**src/rtl/uw_pkg.sv**
```systemverilog
// Shared types and constants for the unique-word search/score/sync chain.
package uw_pkg;
  typedef enum logic [1:0] {SEARCH, VERIFY, LOCKED} sync_state_t;

  typedef logic [1:0] rot_t;
  localparam rot_t ROT_0   = 2'd0;
  localparam rot_t ROT_90  = 2'd1;
  localparam rot_t ROT_180 = 2'd2;
  localparam rot_t ROT_270 = 2'd3;

  localparam int UW_LEN       = 16;
  localparam int UW_MAX_SCORE = 32;

  function automatic int imax(input int a, input int b);
    return (a > b) ? a : b;
  endfunction
endpackage

```
**src/rtl/uw_frame_sync_if.sv**
```systemverilog
// Score input and sync-status output bundle between the score stage and frame sync.
interface uw_frame_sync_if
  import uw_pkg::*;
#(
  parameter int SCORE_W = 6,
  parameter int POS_W   = 8
);
  logic               score_valid;
  logic [SCORE_W-1:0] score;
  rot_t               best_rot;
  logic               locked;
  rot_t               rot_out;
  logic               frame_start;
  logic [POS_W-1:0]   frame_pos;
  logic               uw_miss;
  logic               rot_change;

  modport master (
    output score_valid, score, best_rot,
    input  locked, rot_out, frame_start, frame_pos, uw_miss, rot_change
  );

  modport slave (
    input  score_valid, score, best_rot,
    output locked, rot_out, frame_start, frame_pos, uw_miss, rot_change
  );
endinterface

```
**src/rtl/uw_frame_sync.sv**
```systemverilog
// UW frame synchroniser: threshold scores, search/verify/lock FSM with frame flywheel.
// Optional UW_ROT_TRACK_EN: in LOCKED, follow a rotation slip instead of counting a miss.
module uw_frame_sync
  import uw_pkg::*;
#(
  parameter int FRAME_LEN   = 256,
  parameter int SCORE_W     = 6,
  parameter int THRESH      = 28,
  parameter int VERIFY_HITS = 2,
  parameter int LOSS_MISSES = 3,
  parameter int POS_W       = $clog2(FRAME_LEN)
) (
  input logic           clk,
  input logic           rst,
  uw_frame_sync_if.slave sif
);
  localparam int CNT_W = $clog2(imax(VERIFY_HITS, LOSS_MISSES) + 1);
  localparam logic [SCORE_W-1:0] THR     = SCORE_W'(THRESH);
  localparam logic [POS_W-1:0]   POS_END = POS_W'(FRAME_LEN - 1);
  localparam logic [CNT_W-1:0]   VH_C    = CNT_W'(VERIFY_HITS);
  localparam logic [CNT_W-1:0]   LM_C    = CNT_W'(LOSS_MISSES);
  localparam logic [CNT_W-1:0]   CNT_MAX = '1;

  sync_state_t      state, state_n;
  logic [CNT_W-1:0] hits, hits_n, misses, misses_n;
  logic [POS_W-1:0] pos, pos_n;
  rot_t             rot, rot_n;
  logic             locked, fs, miss, rc;
  logic             fs_n, miss_n, rc_n;

  logic             hit, qhit, expected;
  logic [POS_W-1:0] pos_adv;
  logic [CNT_W-1:0] hits_inc, misses_inc;

  assign hit        = (sif.score >= THR);
  assign qhit       = hit && (sif.best_rot == rot);
  assign expected   = (pos == POS_END);
  assign pos_adv    = expected ? '0 : pos + 1'b1;
  // counters saturate rather than wrap
  assign hits_inc   = (hits == CNT_MAX) ? hits : hits + 1'b1;
  assign misses_inc = (misses == CNT_MAX) ? misses : misses + 1'b1;

  always_comb begin
    state_n  = state;
    hits_n   = hits;
    misses_n = misses;
    pos_n    = pos;
    rot_n    = rot;
    fs_n     = 1'b0;
    miss_n   = 1'b0;
    rc_n     = 1'b0;
    if (sif.score_valid) begin
      unique case (state)
        SEARCH: begin
          if (hit) begin
            rot_n    = sif.best_rot;
            pos_n    = '0;
            hits_n   = CNT_W'(1);
            misses_n = '0;
            if (VERIFY_HITS == 1) begin
              state_n = LOCKED;
              fs_n    = 1'b1;
            end else begin
              state_n = VERIFY;
            end
          end
        end
        VERIFY: begin
          pos_n = pos_adv;
          if (expected) begin
            if (qhit) begin
              hits_n = hits_inc;
              if (hits_inc >= VH_C) begin
                state_n  = LOCKED;
                fs_n     = 1'b1;
                misses_n = '0;
              end
            end else begin
              miss_n  = 1'b1;
              state_n = SEARCH;
              hits_n  = '0;
              pos_n   = '0;
            end
          end
        end
        LOCKED: begin
          pos_n = pos_adv;
          if (expected) begin
            fs_n = 1'b1;
            if (qhit) begin
              misses_n = '0;
            end
`ifdef UW_ROT_TRACK_EN
            else if (hit) begin
              rot_n    = sif.best_rot;
              rc_n     = 1'b1;
              misses_n = '0;
            end
`endif
            else begin
              miss_n   = 1'b1;
              misses_n = misses_inc;
              // frame_start still fires for the event that drops lock
              if (misses_inc >= LM_C) begin
                state_n  = SEARCH;
                pos_n    = '0;
                hits_n   = '0;
                misses_n = '0;
              end
            end
          end
        end
        default: state_n = SEARCH;
      endcase
    end
  end

  always_ff @(posedge clk) begin
    if (rst) begin
      state  <= SEARCH;
      hits   <= '0;
      misses <= '0;
      pos    <= '0;
      rot    <= ROT_0;
      locked <= 1'b0;
      fs     <= 1'b0;
      miss   <= 1'b0;
      rc     <= 1'b0;
    end else begin
      state  <= state_n;
      hits   <= hits_n;
      misses <= misses_n;
      pos    <= pos_n;
      rot    <= rot_n;
      locked <= (state_n == LOCKED);
      fs     <= fs_n;
      miss   <= miss_n;
      rc     <= rc_n;
    end
  end

  assign sif.locked      = locked;
  assign sif.rot_out     = rot;
  assign sif.frame_start = fs;
  assign sif.frame_pos   = pos;
  assign sif.uw_miss     = miss;
`ifdef UW_ROT_TRACK_EN
  assign sif.rot_change  = rc;
`else
  assign sif.rot_change  = 1'b0;
`endif
endmodule

```
**src/flat_wrapper.sv**
```systemverilog
// flat-port wrapper written by rule: the top's interface ports become plain ports
module uw_frame_sync_flat import uw_pkg::*;
#(
  parameter int FRAME_LEN   = 256,
  parameter int SCORE_W     = 6,
  parameter int THRESH      = 28,
  parameter int VERIFY_HITS = 2,
  parameter int LOSS_MISSES = 3,
  parameter int POS_W       = $clog2(FRAME_LEN)
)
  (clk, rst, sif_score_valid, sif_score, sif_best_rot, sif_locked, sif_rot_out, sif_frame_start, sif_frame_pos, sif_uw_miss, sif_rot_change);
  uw_frame_sync_if #(.SCORE_W(SCORE_W), .POS_W(POS_W)) sif_i ();
  input logic clk;
  input logic rst;
  input wire logic [$bits(sif_i.score_valid)-1:0] sif_score_valid;
  input wire logic [$bits(sif_i.score)-1:0] sif_score;
  input wire logic [$bits(sif_i.best_rot)-1:0] sif_best_rot;
  output wire logic [$bits(sif_i.locked)-1:0] sif_locked;
  output wire logic [$bits(sif_i.rot_out)-1:0] sif_rot_out;
  output wire logic [$bits(sif_i.frame_start)-1:0] sif_frame_start;
  output wire logic [$bits(sif_i.frame_pos)-1:0] sif_frame_pos;
  output wire logic [$bits(sif_i.uw_miss)-1:0] sif_uw_miss;
  output wire logic [$bits(sif_i.rot_change)-1:0] sif_rot_change;
  assign sif_i.score_valid = sif_score_valid;
  assign sif_i.score = sif_score;
  assign sif_i.best_rot = sif_best_rot;
  assign sif_locked = sif_i.locked;
  assign sif_rot_out = sif_i.rot_out;
  assign sif_frame_start = sif_i.frame_start;
  assign sif_frame_pos = sif_i.frame_pos;
  assign sif_uw_miss = sif_i.uw_miss;
  assign sif_rot_change = sif_i.rot_change;
  uw_frame_sync #(.FRAME_LEN(FRAME_LEN), .SCORE_W(SCORE_W), .THRESH(THRESH), .VERIFY_HITS(VERIFY_HITS), .LOSS_MISSES(LOSS_MISSES), .POS_W(POS_W)) u_core (.clk(clk), .rst(rst), .sif(sif_i));
endmodule
```
**config.mk**
```make
export PLATFORM = ihp-sg13g2
export DESIGN_NAME = uw_frame_sync_flat
export DESIGN_NICKNAME = d
export VERILOG_FILES = /design/src/rtl/uw_pkg.sv /design/src/rtl/uw_frame_sync_if.sv /design/src/rtl/uw_frame_sync.sv /design/src/flat_wrapper.sv
export SDC_FILE = /design/constraint.sdc
export NUM_CORES = 1
export LEC_CHECK = 0
export ABC_CLOCK_PERIOD_IN_PS = 1100
export BUFFER_PORTS_ARGS = -buffer_cell sg13g2_buf_2
export CAP_MARGIN = 5
export CORE_UTILIZATION = 49
export CTS_BUF_LIST = sg13g2_buf_16
export DETAILED_ROUTE_END_ITERATION = 7
export PLACE_DENSITY = 0.76
export SLEW_MARGIN = 20
export SYNTH_ARGS = -nofsm -noshare
export SYNTH_HDL_FRONTEND = slang
export SYNTH_SLANG_ARGS = --single-unit
```
**constraint.sdc**
```tcl
create_clock -name clk -period 1.1 [get_ports clk]
set_input_delay 0.22 -clock clk [delete_from_list [all_inputs] [get_ports clk]]
set_output_delay 0.22 -clock clk [all_outputs]
set_load 0.01 [all_outputs]
```
==> results of run 1 <==
-- worst max-delay path, stage by stage --
cell,delay [ns]
buf_2,0.05
nand3_1,0.12
buf_1,0.11
a221oi_1,0.14
buf_2,0.14
nand4_1,0.12
nor2b_2,0.12
nor3_2,0.08
-- final timing paths --
kind / from / to / slack [ns] / cells past startpoint
worst min register to register: u_core.misses[0] / u_core.misses[1] / 0.33 / 2
worst max register to register: u_core.sif.rot_out[1] / u_core.state[1] / 0.02 / 7
worst max-delay path: sif_score[3] / u_core.sif.frame_pos[7] / -0.006 / 8
worst min-delay path: sif_best_rot[0] / u_core.sif.rot_out[0] / 0.29 / 3
-- cells in the final DEF (no fill, tap or decap) --
master	n
nand2_1	9
nand2b_2	1
nor2b_2	1
a21oi_2	2
nand3_1	9
a21oi_1	9
nor2_2	1
nor3_1	3
nor2b_1	4
xnor2_1	2
nor3_2	1
tielo	1
buf_1	19
and4_2	1
nand2b_1	2
tiehi	19
buf_4	1
xor2_1	6
nor4_1	1
buf_16	6
dfrbpq_2	2
a221oi_1	3
o21ai_1	8
nand3b_1	1
or2_1	4
and2_1	4
nor4_2	1
a21o_2	1
and4_1	2
nand4_1	2
dfrbpq_1	17
inv_1	5
nor2_1	14
buf_2	25
a21o_1	2
-- layout make-up --
cell class	instances	area (sq um)	area share
Clock buffer	5	226.8	0.08367
Multi-Input combinational cell	94	952.6	0.3514
Inverter	4	21.77	0.008032
Sequential cell	19	934.4	0.3447
Timing Repair Buffer	46	424.6	0.1566
Tie cell	20	145.2	0.05355
Clock inverter	1	5.443	0.002008
-- cell usage after synthesis --
| cell type | number |
|---|---|
| nand2b_1 | 3 |
| nand2_1 | 9 |
| or2_1 | 4 |
| nor2_1 | 15 |
| xnor2_1 | 2 |
| a221oi_1 | 3 |
| buf_1 | 4 |
| and4_1 | 3 |
| o21ai_1 | 8 |
| tielo | 1 |
| tiehi | 1 |
| nand3_1 | 9 |
| nor2b_1 | 5 |
| buf_2 | 2 |
| nand3b_1 | 1 |
| dfrbpq_1 | 19 |
| a21oi_1 | 11 |
| inv_1 | 4 |
| a21o_1 | 3 |
| buf_16 | 1 |
| nor3_2 | 1 |
| and2_1 | 4 |
| nor4_1 | 2 |
| nor3_1 | 3 |
| nand4_1 | 2 |
| xor2_1 | 6 |
-- registers in the layout, indices dropped and copies added, names as in the netlist --
register	flops
u_core.sif.frame_start	1
u_core.sif.locked	1
u_core.misses	2
u_core.sif.frame_pos	8
u_core.hits	2
u_core.sif.uw_miss	1
u_core.state	2
u_core.sif.rot_out	2
-- per-layer routing --
layer   vias up  routed length, um  global-route usage
Metal1      553                  -                   -
Metal2      445               2319              0.1706
Metal3       28               1476             0.08240
Metal4        0                 94                   0
Metal5        -                  0                   0
-- kinds of logic (layout without fill, tap and decap cells) --
family,Yosys count,after routing,share of synthesized area
buf+inv,11,56,0.05790
compound gates,25,25,0.1287
simple gates,61,61,0.2757
xor+xnor,8,8,0.05882
other cells,2,20,0.007353
flops,19,19,0.4715
-- repair_timing --
action,in CTS,in global routing
gates resized for setup,0,14
endpoints found under the hold margin,0,0
setup buffers,0,2
hold buffers,0,0
endpoints found under the setup margin,0,11
-- stage by stage --
| step | util | TNS [ns] | total power [mW] | instances | cell area, sq um |
|---|---|---|---|---|---|
| global placement | 0.6264 | -0.7081 | 1.130 | 181 | 2382 |
| detailed placement | 0.6264 | -1.157 | 1.136 | 181 | 2382 |
| floorplan | - | 0 | 1.088 | 144 | 2105 |
| global route | 0.7128 | -0.1893 | 2.091 | 189 | 2711 |
| CTS | 0.6875 | 0 | 2.025 | 187 | 2615 |
| finish | 0.7128 | -0.005645 | 2.033 | 189 | 2711 |
-- where the power goes --
group	internal, mW	switching [mW]
Sequential	0.968	0.0115
Combinational	0.0750	0.100
Clock	0.663	0.215
==> results.tsv, run 1 <==
metric	value	unit
status	complete, but fails checks	
failing checks	negative setup slack	
Leak	85.16	nW
drt drc	0	
Power per Cell Area	749.8	mW/mm^2
synthesized area	0.001974	sq mm
total CTS buffers	5	
worst-margin pin slew	0.2210	ns
Max Cap Viol	0	
global-route usage over all layers	0.06031	
leading area contributor after synthesis	dfrbpq_1	
# setup viols final	1	
Die Wd	98.47	um
die area	0.009696	sq mm
top cell type's share of synthesized area	0.4715	
Min-Delay Path Class	in2reg	
Area Growth Syn to Fin	37.32	%
WL/cell	20.59	um
Final WS setup	-0.005645	ns
first-pass GRT wire length	6.177	mm
Avg Cell Area, Syn	15.67	sq um
Place WS	-0.1246	ns
final-report max-slew violation count	0	
FMAX	904.4	MHz
RSZ-0062 raised after global routing	yes	
initial antenna violation count	0	
GP Congestion	0.4959	
Tcrit/Tclk final	1.005	
Via-to-Cell Ratio	5.429	
n_taps	0	
port bufs	21	
Clk pin slew, worst setup/hold paths	0.02	ns
max-fanout violation count	0	
skew final	0.0007770	ns
total wire length	3.891	mm
CP endpoint kind	register	
CTS max path bufs	2	
Filler cells	187	
DP HPWL	2.970	mm
final net count	201	
synth warn	1	
Hold WS	0.2905	ns
CP Class	in2reg	
fraction of layout cells with a size suffix above 1	0.2275	
Max VDD drop	0.003932	V
Detailed Route Iter0 Violations	125	
Overflow after GRT	0	
#FFs+latches synth	19	
FP Rows	16	
clk sinks	19	
Root Buffer	buf_16	
H-tree depth	2	
cells after synthesis	126	
pin count of the biggest net entering global routing	9	
routed via count	1026	
drt first pass iters	4	
Synth cell types	26	
Hold Vio Cnt, Final	0	
crit start category	input port	
min cycle time layout	1.106	ns
Starting Density	0.5191	
Die Y	98.47	um
Required @ worst endpoint	1.10	ns
vias in the first global route	1022	
top cells by area, synth	dfrbpq_1 47%, nor2_1 5.5%, a21oi_1 5.1%	
Critical Path AT	1.11	ns
Core Box Area	0.003803	sq mm
TritonCTS clock tree	done	
Clock Latency Late Sink	0.13	ns
register area share after synthesis	0.4715	
Antenna Violating Nets Remaining	0	
slew margin rel.	0.9119	
I/O pin count	25	
ant diodes	0	
Crit Path Max Fanout	4	
(Power assumes the default switching activity.)
==> run 2: changes to the inputs <==
Settings changed: ABC_AREA set to 1, CORE_UTILIZATION 49 to 50, PLACE_DENSITY 0.76 to 0.77.
==> run 2 against run 1 <==
  * The flow now finishes without violations
  * Clock skew about the same
  * Utilization down 0.65 points
  * First-iteration DRC count down 67%
  * Cell count up 12%
  * Clock-buffer cell count unchanged
  * Via count up 7.3%
  * Synthesized cell count up 24%
  * Power up 5.9%
  * Critical path type is now reg2reg
  * Critical endpoint is now u_core.sif.locked
==> results.tsv, run 2 <==
metric	value	unit	change
skew final	0.001168	ns	+0.0003913 ns
Clock Latency Late Sink	0.13	ns	about the same
die area	0.009903	sq mm	+2.1%
Area Growth Syn to Fin	31.04	%	
cells after synthesis	156		+24%
port bufs	21		unchanged
H-tree depth	2		unchanged
post-synthesis mux area share	0		unchanged
post-synthesis xor/xnor area fraction	0.03487		-0.02395
Die Wd	99.52	um	+1.1%
worst-margin pin slew	0.1670	ns	-0.05397 ns
ant diodes	0		unchanged
CP endpoint kind	register		
final-report max-slew violation count	0		unchanged
status	finished, final reports clean		
FMAX	952.0	MHz	+5.3%
final net count	224		+11%
r2r worst-path depth	9		+2
Core Box Area	0.003861	sq mm	+1.5%
number of hold buffers added after cts	0		unchanged
cell with the most instances after synthesis	nand2_1		
top cell type's share of synthesized area	0.4473		-0.02425
Via-to-Cell Ratio	5.193		-4.3%
CP max stage cell	dfrbpq_2		
synth warn	1		unchanged
R2R setup slack	0.05	ns	+0.03 ns
I/O pin count	25		unchanged
routed length on Metal2	1.931	mm	-17%
Top FF cell, synth	dfrbpq_1		
first-pass GRT wire length	6.141	mm	-0.58%
max-fanout violation count	0		unchanged
leading area contributor after synthesis	dfrbpq_1		
Max Cap Viol	0		unchanged
DP HPWL	2.894	mm	-2.6%
FP Rows	16		unchanged
placed standard-cell area	0.002446	sq mm	+2.7%
total CTS buffers	5		unchanged
# setup viols final	0		-1
Antenna Violating Nets Remaining	0		unchanged
Metal3 wire length	1.571	mm	+6.4%
drt drc	0		unchanged
Hold Vio Cnt, Final	0		unchanged
number of flip-flops in the largest register	8		unchanged
Placed Cells	201		+11%
CP Class	reg2reg		
Crit path top cell by count	nand2_1		
register area share after synthesis	0.4473		-0.02425
pin count of the biggest net entering global routing	7		-2
Die Y	99.52	um	+1.1%
Hold Path Cell Cnt	2		-1
global-route usage over all layers	0.05821		-0.002093
GP Congestion	0.4958		about the same
TritonCTS clock tree	done		
clk sinks	19		unchanged
WL/cell	17.67	um	-14%
Leak	84.81	nW	-0.41%
#FFs+latches synth	19		unchanged
main combinational cell family by area after synthesis	simple AND/OR/NAND/NOR gates		
Compound-Gate Fraction of Synth Area	0.07498		-0.05370
Critical Path AT	1.06	ns	-0.05 ns
drt first pass iters	4		unchanged
n_taps	0		unchanged
slew margin rel.	0.9334		+0.02152
Required @ worst endpoint	1.11	ns	about the same
CP Cell Sequence	nand2_1, nor2b_1, nand2_2, nor2b_2, buf_1, nand4_1, nand2_1, nand2_1, nor2b_1		
Clk pin slew, worst setup/hold paths	0.02	ns	about the same
routed via count	1101		+7.3%
Power per Cell Area	789.0	mW/mm^2	+5.2%
Non-Filler Instances	212		+12%
min cycle time layout	1.050	ns	-0.05522 ns
Avg Cell Area, Syn	13.34	sq um	-15%
synth cell count leaders	26 x nand2_1, 23 x nor2_1, 21 x inv_1, 19 x dfrbpq_1		
Crit Path Max Fanout	6		+2
most frequent cells in the layout	25 x nand2_1, 22 x inv_1, 22 x nor2_1		
CTS max path bufs	2		unchanged
Min-Delay Path Class	in2reg		
commonest non-fill, non-tap cell in the layout	nand2_1		
initial antenna violation count	0		unchanged
crit start category	register		
fraction of layout cells with a size suffix above 1	0.2264		-0.001098
top cells by area, synth	dfrbpq_1 45%, nand2_1 9.1%, nor2_1 8.0%		
vias in the first global route	1020		-0.20%
Synth cell types	22		-15%
Metal4 WL post-DR	241	um	+160%
simple-gate share of the synthesized area	0.3775		+0.1018
Detailed Route Iter0 Violations	41		-67%
Overflow after GRT	0		unchanged
Starting Density	0.5390		+0.01992
Tcrit/Tclk final	0.9549		-0.05020
Final Cell Area	0.002727	sq mm	+0.60%
synthesized area	0.002081	sq mm	+5.4%
Root Buffer	buf_16		
crit-path max cell delay	0.21	ns	+0.07 ns
Max VDD drop	0.01724	V	+340%
total wire length	3.745	mm	-3.8%
## run 2: changes by cell type in the layout (fill, tap and decap cells not counted), moves of 3 or more
cell / previous run / this run
nor2_2: 1 / 7
buf_1: 19 / 12
nor3_1: 3 / 10
nand2_2: 0 / 7
or2_1: 4 / 0
inv_1: 5 / 22
o21ai_1: 8 / 4
and2_1: 4 / 0
xor2_1: 6 / 2
buf_2: 25 / 21
nand2_1: 9 / 25
a221oi_1: 3 / 0
nor2_1: 14 / 22
## run 2: per-layer routing
layer | part of all wire | global-route usage
Metal5 | 0 | 0
Metal2 | 0.52 | 0.1495
Metal4 | 0.064 | 0.001515
Metal3 | 0.42 | 0.08928
## run 2: repair_timing
| item | in CTS | in global routing |
|---|---|---|
| setup endpoints to repair | 0 | 8 |
| setup buffers | 0 | 5 |
| gates resized for setup | 0 | 5 |
## run 2: cells by family after synthesis
group                     after synthesis
AOI/OAI and AO/OA                      16
buffers and inverters                  22
DFF                                    19
other                                   2
and+or+nand+nor                        92
xor gates and xnor gates                5
## run 2: worst max-delay path: cells and delay by family (launching register included)
kind                   cells  cell delay, ns
buffers and inverters      1            0.10
DFF                        1            0.21
and+or+nand+nor            8            0.62
## run 2: layout make-up
type | instances | area (sq um)
Fill cell | 202 | 1134
Multi-Input combinational cell | 113 | 1022
Sequential cell | 19 | 936.2
Timing Repair Buffer | 33 | 277.6
Clock buffer | 5 | 226.8
Tie cell | 20 | 145.2
Inverter | 21 | 114.3
Clock inverter | 1 | 5.443
## run 2: report_power, final
part	switching [mW]	total [mW]	internal (mW)
sequential	0.0223	1.02	0.997
clock	0.218	0.881	0.663
combinational	0.151	0.251	0.0999
total	0.392	2.15	1.76
## run 2: worst paths after layout
check / start / to
worst max-delay path: u_core.sif.frame_pos[2] / u_core.sif.locked
worst min-delay path: rst / u_core.state[0]
worst max register to register: u_core.sif.frame_pos[2] / u_core.sif.locked
worst min register to register: u_core.sif.frame_pos[7] / u_core.sif.frame_pos[7]
## run 2: metrics by stage
stage	setup TNS, ns	total power [mW]	utilization	hold WS (ns)	setup slack, ns
after global routing	-0.08228	2.241	0.7063	0.2354	-0.03194
after global placement	0	1.253	0.6335	0.2984	0.05341
final	0	2.152	0.7063	0.2409	0.04957
after detailed placement	0	1.259	0.6335	0.2971	0.02325
after floorplan	0	1.189	-	0.2759	0.1676
after CTS	0	2.158	0.6936	0.2333	0.02790
